$ cat config.mk
export PLATFORM = asap7
export DESIGN_NAME = imem_loader
export DESIGN_NICKNAME = d
export VERILOG_FILES = /design/src/rtl/imem_loader_pkg.sv /design/src/rtl/imem_byte_packer.sv /design/src/rtl/imem_loader.sv
export SDC_FILE = /design/constraint.sdc
export NUM_CORES = 1
export LEC_CHECK = 0
export BUFFER_PORTS_ARGS = -buffer_cell BUFx2_ASAP7_75t_R
export CELL_PAD_IN_SITES_DETAIL_PLACEMENT = 1
export CELL_PAD_IN_SITES_GLOBAL_PLACEMENT = 2
export CORE_ASPECT_RATIO = 1.4
export CORE_UTILIZATION = 34
export CORNER = WC
export CTS_CLUSTER_DIAMETER = 15
export CTS_CLUSTER_SIZE = 12
export DETAILED_ROUTE_END_ITERATION = 8
export GPL_TIMING_DRIVEN = 0
export PLACE_DENSITY_LB_ADDON = 0.2
export SYNTH_ARGS = -nofsm -noshare
export SYNTH_HDL_FRONTEND = slang
export SYNTH_HIERARCHICAL = 1
export SYNTH_MINIMUM_KEEP_SIZE = 0
export SYNTH_SLANG_ARGS = --single-unit
$ cat constraint.sdc
# times in ps, capacitances in fF
create_clock -name clk -period 750 [get_ports clk]
set_clock_uncertainty 10 [all_clocks]
set_input_delay 37.5 -clock clk [delete_from_list [all_inputs] [get_ports clk]]
set_output_delay 37.5 -clock clk [all_outputs]
set_load 1 [all_outputs]
$ cat src/rtl/imem_loader_pkg.sv
// Shared types and constants for the instruction-memory loader.
package imem_loader_pkg;

  localparam int unsigned BYTES_PER_WORD = 4;
  localparam int unsigned INSTR_W        = 32;
  localparam int unsigned LANE_W         = $clog2(BYTES_PER_WORD);

  typedef enum logic [2:0] {
    StIdle,
    StHdr,
    StData,
    StDone,
    StError
  } state_e;

endpackage

$ cat src/rtl/imem_byte_packer.sv
// Packs a byte stream LSB-first into 32-bit words; flags the byte that completes a word.
module imem_byte_packer
  import imem_loader_pkg::*;
(
  input  logic               clk_i,
  input  logic               rst_i,
  input  logic               clear_i,
  input  logic               byte_valid_i,
  input  logic [7:0]         byte_i,
  output logic               word_valid_o,
  output logic [INSTR_W-1:0] word_o
);

  logic [LANE_W-1:0]  lane_q, lane_d;
  logic [INSTR_W-9:0] asm_q, asm_d;

  // The final byte is used directly, so only the lower three lanes need storage.
  assign word_valid_o = byte_valid_i && !clear_i && (lane_q == LANE_W'(BYTES_PER_WORD - 1));
  assign word_o       = {byte_i, asm_q};

  always_comb begin
    lane_d = lane_q;
    asm_d  = asm_q;
    if (clear_i) begin
      lane_d = '0;
    end else if (byte_valid_i) begin
      case (lane_q)
        2'd0:    asm_d[7:0]   = byte_i;
        2'd1:    asm_d[15:8]  = byte_i;
        2'd2:    asm_d[23:16] = byte_i;
        default: asm_d        = asm_q;
      endcase
      lane_d = lane_q + 1'b1;
    end
  end

  always_ff @(posedge clk_i) begin
    if (rst_i) begin
      lane_q <= '0;
      asm_q  <= '0;
    end else begin
      lane_q <= lane_d;
      asm_q  <= asm_d;
    end
  end

endmodule

$ cat src/rtl/imem_loader.sv
// Byte-stream program loader: header check, word packing and instruction-memory write port.
module imem_loader
  import imem_loader_pkg::*;
#(
  parameter int unsigned DEPTH  = 16,
  parameter int unsigned ADDR_W = 4
) (
  input  logic               clk,
  input  logic               reset,
  input  logic               start,
  input  logic               in_valid,
  input  logic [7:0]         in_data,
  output logic               in_ready,
  output logic               wr_en,
  output logic [ADDR_W-1:0]  wr_addr,
  output logic [INSTR_W-1:0] wr_data,
  output logic               cpu_hold,
  output logic               done,
  output logic               error
);

  state_e             state_q, state_d;
  logic [7:0]         n_q, n_d;
  logic [ADDR_W:0]    word_idx_q, word_idx_d;
  logic               wr_en_q, wr_en_d;
  logic [ADDR_W-1:0]  wr_addr_q, wr_addr_d;
  logic [INSTR_W-1:0] wr_data_q, wr_data_d;
  logic               cpu_hold_q, cpu_hold_d;
  logic               done_q, done_d;
  logic               error_q, error_d;

  logic               xfer;
  logic               word_valid;
  logic [INSTR_W-1:0] word;

  assign in_ready = (state_q == StHdr) || (state_q == StData);
  assign xfer     = in_valid && in_ready;

  imem_byte_packer u_packer (
    .clk_i        (clk),
    .rst_i        (reset),
    .clear_i      (state_q == StHdr),
    .byte_valid_i (xfer && (state_q == StData)),
    .byte_i       (in_data),
    .word_valid_o (word_valid),
    .word_o       (word)
  );

  always_comb begin
    state_d    = state_q;
    n_d        = n_q;
    word_idx_d = word_idx_q;
    wr_en_d    = 1'b0;
    wr_addr_d  = wr_addr_q;
    wr_data_d  = wr_data_q;
    cpu_hold_d = cpu_hold_q;
    done_d     = done_q;
    error_d    = error_q;

    unique case (state_q)
      StIdle, StDone, StError: begin
        if (start) begin
          state_d    = StHdr;
          cpu_hold_d = 1'b1;
          done_d     = 1'b0;
          error_d    = 1'b0;
        end
      end
      StHdr: begin
        if (xfer) begin
          if ((in_data == 8'd0) || (in_data > 8'(DEPTH))) begin
            state_d = StError;
            error_d = 1'b1;
          end else begin
            state_d    = StData;
            n_d        = in_data;
            word_idx_d = '0;
          end
        end
      end
      StData: begin
        if (word_valid) begin
          wr_en_d    = 1'b1;
          wr_addr_d  = word_idx_q[ADDR_W-1:0];
          wr_data_d  = word;
          word_idx_d = word_idx_q + 1'b1;
          // Done and cpu release land on the same edge as the final write strobe.
          if ((8'(word_idx_q) + 8'd1) == n_q) begin
            state_d    = StDone;
            done_d     = 1'b1;
            cpu_hold_d = 1'b0;
          end
        end
      end
      default: state_d = StIdle;
    endcase
  end

  always_ff @(posedge clk) begin
    if (reset) begin
      state_q    <= StIdle;
      n_q        <= '0;
      word_idx_q <= '0;
      wr_en_q    <= 1'b0;
      wr_addr_q  <= '0;
      wr_data_q  <= '0;
      cpu_hold_q <= 1'b1;
      done_q     <= 1'b0;
      error_q    <= 1'b0;
    end else begin
      state_q    <= state_d;
      n_q        <= n_d;
      word_idx_q <= word_idx_d;
      wr_en_q    <= wr_en_d;
      wr_addr_q  <= wr_addr_d;
      wr_data_q  <= wr_data_d;
      cpu_hold_q <= cpu_hold_d;
      done_q     <= done_d;
      error_q    <= error_d;
    end
  end

  assign wr_en    = wr_en_q;
  assign wr_addr  = wr_addr_q;
  assign wr_data  = wr_data_q;
  assign cpu_hold = cpu_hold_q;
  assign done     = done_q;
  assign error    = error_q;

endmodule
# Word-level counts from Yosys, hierarchy flattened
# Cells that the tools add are included.
# word_totals
output_inout_bits,41
elab_cells,81
reg_bits,82
inputBits,12
# op_classes
bitwise_logic,3
n_eq_ne,14
order_cmp,1
addsub,3
n_reduce_logical,25
mux,22
# op_table
op,count
4-bit AND reduction,4
3-bit 2-to-1 mux,5
5-bit 2-to-1 mux,3
3-bit AND reduction,4
5-bit case mux with 2 select lines,1
1-bit 2-to-1 mux,9
3-bit case mux with 3 select lines,1
6-bit by 8-bit equality test with 1-bit output,1
8-bit by 5-bit greater-than comparator with 1-bit output (second input constant),1
8-bit zero test,1
2-bit != test (second input constant),4
5-bit by 1-bit adder with 6-bit output (second input constant),1
3-bit by 2-bit equality test with 1-bit output (second input constant),2
1-bit case mux with 2 select lines,3
2-bit nonzero test,3
5-bit by 1-bit adder with 5-bit output (second input constant),1
2-bit equality test (second input constant),2
1-bit logical AND,4
2-bit by 1-bit != test with 1-bit output (second input constant),2
2-bit OR reduction,2
3-bit by 1-bit equality test with 1-bit output (second input constant),1
3-bit equality test (second input constant),1
3-bit zero test,1
1-bit inverter,3
other kinds (7),8

# Depth between registers and ports, before layout
# depth
depth_word,8
depth_mapped,14
ltp_nobuf,11

# By module
# The synthesis kept the hierarchy.
# modules_own_cells
mod,n_inst,cells_per_inst,area_each_um2,seq_area_each_um2
imem_loader,1,333,40.722,16.330
imem_byte_packer,1,160,20.252,7.582

# Worst setup path after synthesis
# OpenSTA, ideal clock, no wires.
# synth_timing
path_type,register to register
startpoint,register state_q[2]
endpoint,register word_idx_q[4]
n_path_buf,2
arrival_time_ps,598.9
synth_period_minus_slack_ps,637.6
stages_incl_launch_ff,14
setup_ps,28.7
slack_ps,112.4
required_ps,711.3
cell_sequence,DFFHQNx1 > NAND2x2 > NOR2x1 > AND2x2 > INVx3 > BUFx6f > OR4x2 > INVx1 > INVx1 > OR3x1 > BUFx3 > OR3x1 > NAND2x1 > OA21x2
# synth_between
elab_chain_cells,8
word_cells_on_any_way,14
cone_classes,eq/ne: 5; mux: 1; reduce/logical: 8
# synth_rtl
item,line,rtl
from (decl),imem_loader.sv:22,"state_e state_q, state_d;"
from (signal assigned),imem_loader.sv:101,state_q <= StIdle;
from (signal assigned),imem_loader.sv:111,state_q <= state_d;
3-bit by 1-bit equality test with 1-bit output or 3-bit by 2-bit equality test with 1-bit output (tied branches),"imem_loader.sv:36, imem_loader.sv:42, imem_loader.sv:43",
1-bit logical OR,imem_loader.sv:36,assign in_ready = (state_q == StHdr) || (state_q == StData);
1-bit logical AND,imem_loader.sv:37,assign xfer = in_valid && in_ready;
1-bit logical AND,imem_loader.sv:43,".byte_valid_i (xfer && (state_q == StData)),"
1-bit logical AND (*) (2 in series),imem_byte_packer.sv:18,assign word_valid_o = byte_valid_i && !clear_i && (lane_q == LANE_W'(BYTES_PER_WORD - 1));
via word_valid,imem_loader.sv:33,logic word_valid;
2-bit by 1-bit != test with 1-bit output (no line) (*),-,
4-bit AND reduction (no line) (*),-,
to (signal assigned),imem_loader.sv:113,word_idx_q <= word_idx_d;
to (decl),imem_loader.sv:24,"logic [ADDR_W:0] word_idx_q, word_idx_d;"
# Mark *: on every way through the listed nets, which the timed path passes. The rest lies on a longest branch.
# A chain may end at the register's enable or synchronous reset.

# Final worst setup path
# Ends and elaborated chain as after synthesis.

==> metrics <==
Comb pwr share 23.3%; ANT nets after route 0; Synth Warn # 33; max frequency 1.40 GHz; Avg WL per Cell 1.88 microns; Buffers on Ports 51; Worst Slack Setup Final 37.3 ps; CTS clk-pin slew, worst paths 39 ps; CTS Buf Count 9; status finished, final reports clean; Die Span Y 17.8 microns; switching pwr 70.7 uW; Yosys cell types 34; IO Pins 53; synth cell count leaders 90 x INVx1, 82 x DFFHQNx1, 60 x BUFx2; fin crit period 713 ps; post-route clock period utilization 95.0%; first-pass GRT wire length 2.06 mm; max-slew violation count 0; Clock Tree Buf Depth 2; Setup violations, final 0; Final HPWL DP 957 microns; PD cells 3500 mW/mm^2; Vias 4207; Die Wd 13.3 microns; CTS Sinks 82; CP arrival 780 ps; row count 58; Post-synth ARST share 0%; layout cell share with drive strength beyond 1 50.7%; vias in the first global route 4197; TritonCTS clock tree built; hold slack 13.5 ps; Synth Flop Type DFFHQNx1; post-synthesis compound-gate area fraction 17.0%; Clock H-tree levels 3; CP Max Fanout 10; GRT overflow 0; slew of the pin with the lowest slew margin 93.1 ps; DP Area 68.1 sq um; Mean Syn Cell Area 0.124 sq um; largest area contributor in the netlist DFFHQNx1; Core Area 177 sq um; Hold Path Class in2reg; adder-cell area share of the yosys netlist 0%; Worst Setup Slack post-DPL 35.4 ps; post-CTS setup buffer count 0; M3 Routed Length 677 microns; later-pin clock latency in the skew report 96 ps; xor/xnor share of the synthesized area 2.92%; fin area 71.0 sq um; DR vias/cell 6.13; FF+latch count, synth 82; Peak VDD IR 2.03 mV; leak pwr 1.07 uW; Critical Path Source Type flop; DR WL M4 38 microns; Syn Inst Count 493; simple logic cell fraction of the synthesized area 20.7%; top-count cell post-synth INVx1; largest net degree at the start of global routing 15; sequential power share 44.9%; Syn-to-layout area delta 16.5%; WL final 1.29 mm; NumNets Final 577; Root Driver BUFx4; Final Wtd Congestion 0.522; critical path class reg2reg; Initial Util 34.5%; mapped cell area 61.0 sq um; area of the die 238 sq um; Rel. slew slack 70.9%; RSZ-0062 raised after global routing no; synth top area cells DFFHQNx1 39%, OA211x2 10%, BUFx2 7.2%, INVx1 6.5%, OR2x2 5.2%; sw frac 28.4%; main combinational cell family by area after synthesis simple AND/OR/NAND/NOR gates; Pwr Total 249 uW; synthesized net count 505; wire length on M2 535 microns; Final Hold Fails 0; Initial DRC Count 55; Tot GR Track Use 6.85%; clock share of power 31.9%; Internal 177 uW; register area share after synthesis 39.2%; post-synth top area share 39.2%; CP endpoint kind flop; Worst Path Required 817 ps; setup TNS 0 ps; Ant. Diodes 0; Remaining DRCs 0; First-pass DRT Iterations 4; max-cap violations 0
[cells by family after synthesis]
logic type,Yosys count
and+or+nand+nor,130
buffers and inverters,184
xor gates and xnor gates,11
DFF,82
AOI/OAI and AO/OA,86
[metal layers]
| metal | track usage (%) | part of all wire, % |
|---|---|---|
| M2 | 14.4 | 41 |
| M3 | 14.8 | 52 |
| M4 | 1.70 | 2.9 |
| M5 | 2.30 | 3.0 |
| M6 | 0 | 0 |
| M7 | 0 | 0 |
[metrics by stage]
step	cells	util, %
floorplan	493	-
global placement	660	38.5
detailed placement	660	38.5
CTS	685	40.2
global route	686	40.2
finish	686	40.2
[path summary, 6_finish.rpt]
kind / start / end / slack [ps] / cells after the start
max: state_q[2] / word_idx_q[4] / 37 / 13
min: reset / u_packer/lane_q[0] / 14 / 5
max reg2reg: state_q[2] / word_idx_q[4] / 37 / 13
min reg2reg: n_q[6] / n_q[6] / 70 / 1
[power by group through the flow]
stage	Clock, uW	Combinational (uW)	Sequential, uW
CTS	81.0	57.8	112
global placement	0	56.4	116
detailed placement	0	57.0	116
floorplan	0	47.9	116
finish	79.2	57.9	112
global route	83.9	60.7	112
[registers in the layout (all words and copies together) (netlist names)]
signal,count
u_packer/lane_q,2
word_idx_q,5
cpu_hold,1
wr_addr,4
error,1
wr_en,1
done,1
state_q,3
n_q,8
u_packer/asm_q,24
wr_data,32
[worst max-delay path, stage by stage, from the launching register on]
cell	delay (ps)
DFFHQNx1	118
NAND2x2	29
NOR2x1	49
AND2x2	58
INVx3	27
BUFx6f	37
OR4x2	62
INVx1	35
INVx1	28
OR3x1	74
BUFx3	57
OR3x1	51
NAND2x1	18
OA21x2	35
[placed cells by master, fill, tap and decap left out, drive strengths merged, types with 8 or more instances in the layout]
cell | synthesis | routed
NAND2 | 12 | 12
DFFHQN | 82 | 82
OR5 | 16 | 16
AOI211 | 8 | 8
OR3 | 10 | 10
OA211 | 53 | 53
AND5 | 9 | 9
AND3 | 12 | 12
NOR2 | 12 | 12
INV | 91 | 95
BUF | 93 | 166
AND4 | 8 | 8
OR2 | 37 | 37
AO21 | 12 | 12
[area by class of cell]
class	instances	area [sq um]
inverter	91	4.01
clock buffer	12	1.91
sequential	82	23.9
multi-input combinational	227	24.8
tap	116	3.38
clock inverter	4	0.321
buffer	93	8.28
fill	1135	106
timing repair buffer	61	4.45
[timing repair]
action	4_1_cts	5_1_grt
hold buffers	9	1
hold endpoints to repair	17	1
resized for setup	0	0
Power figures use the tool's default switching activity.
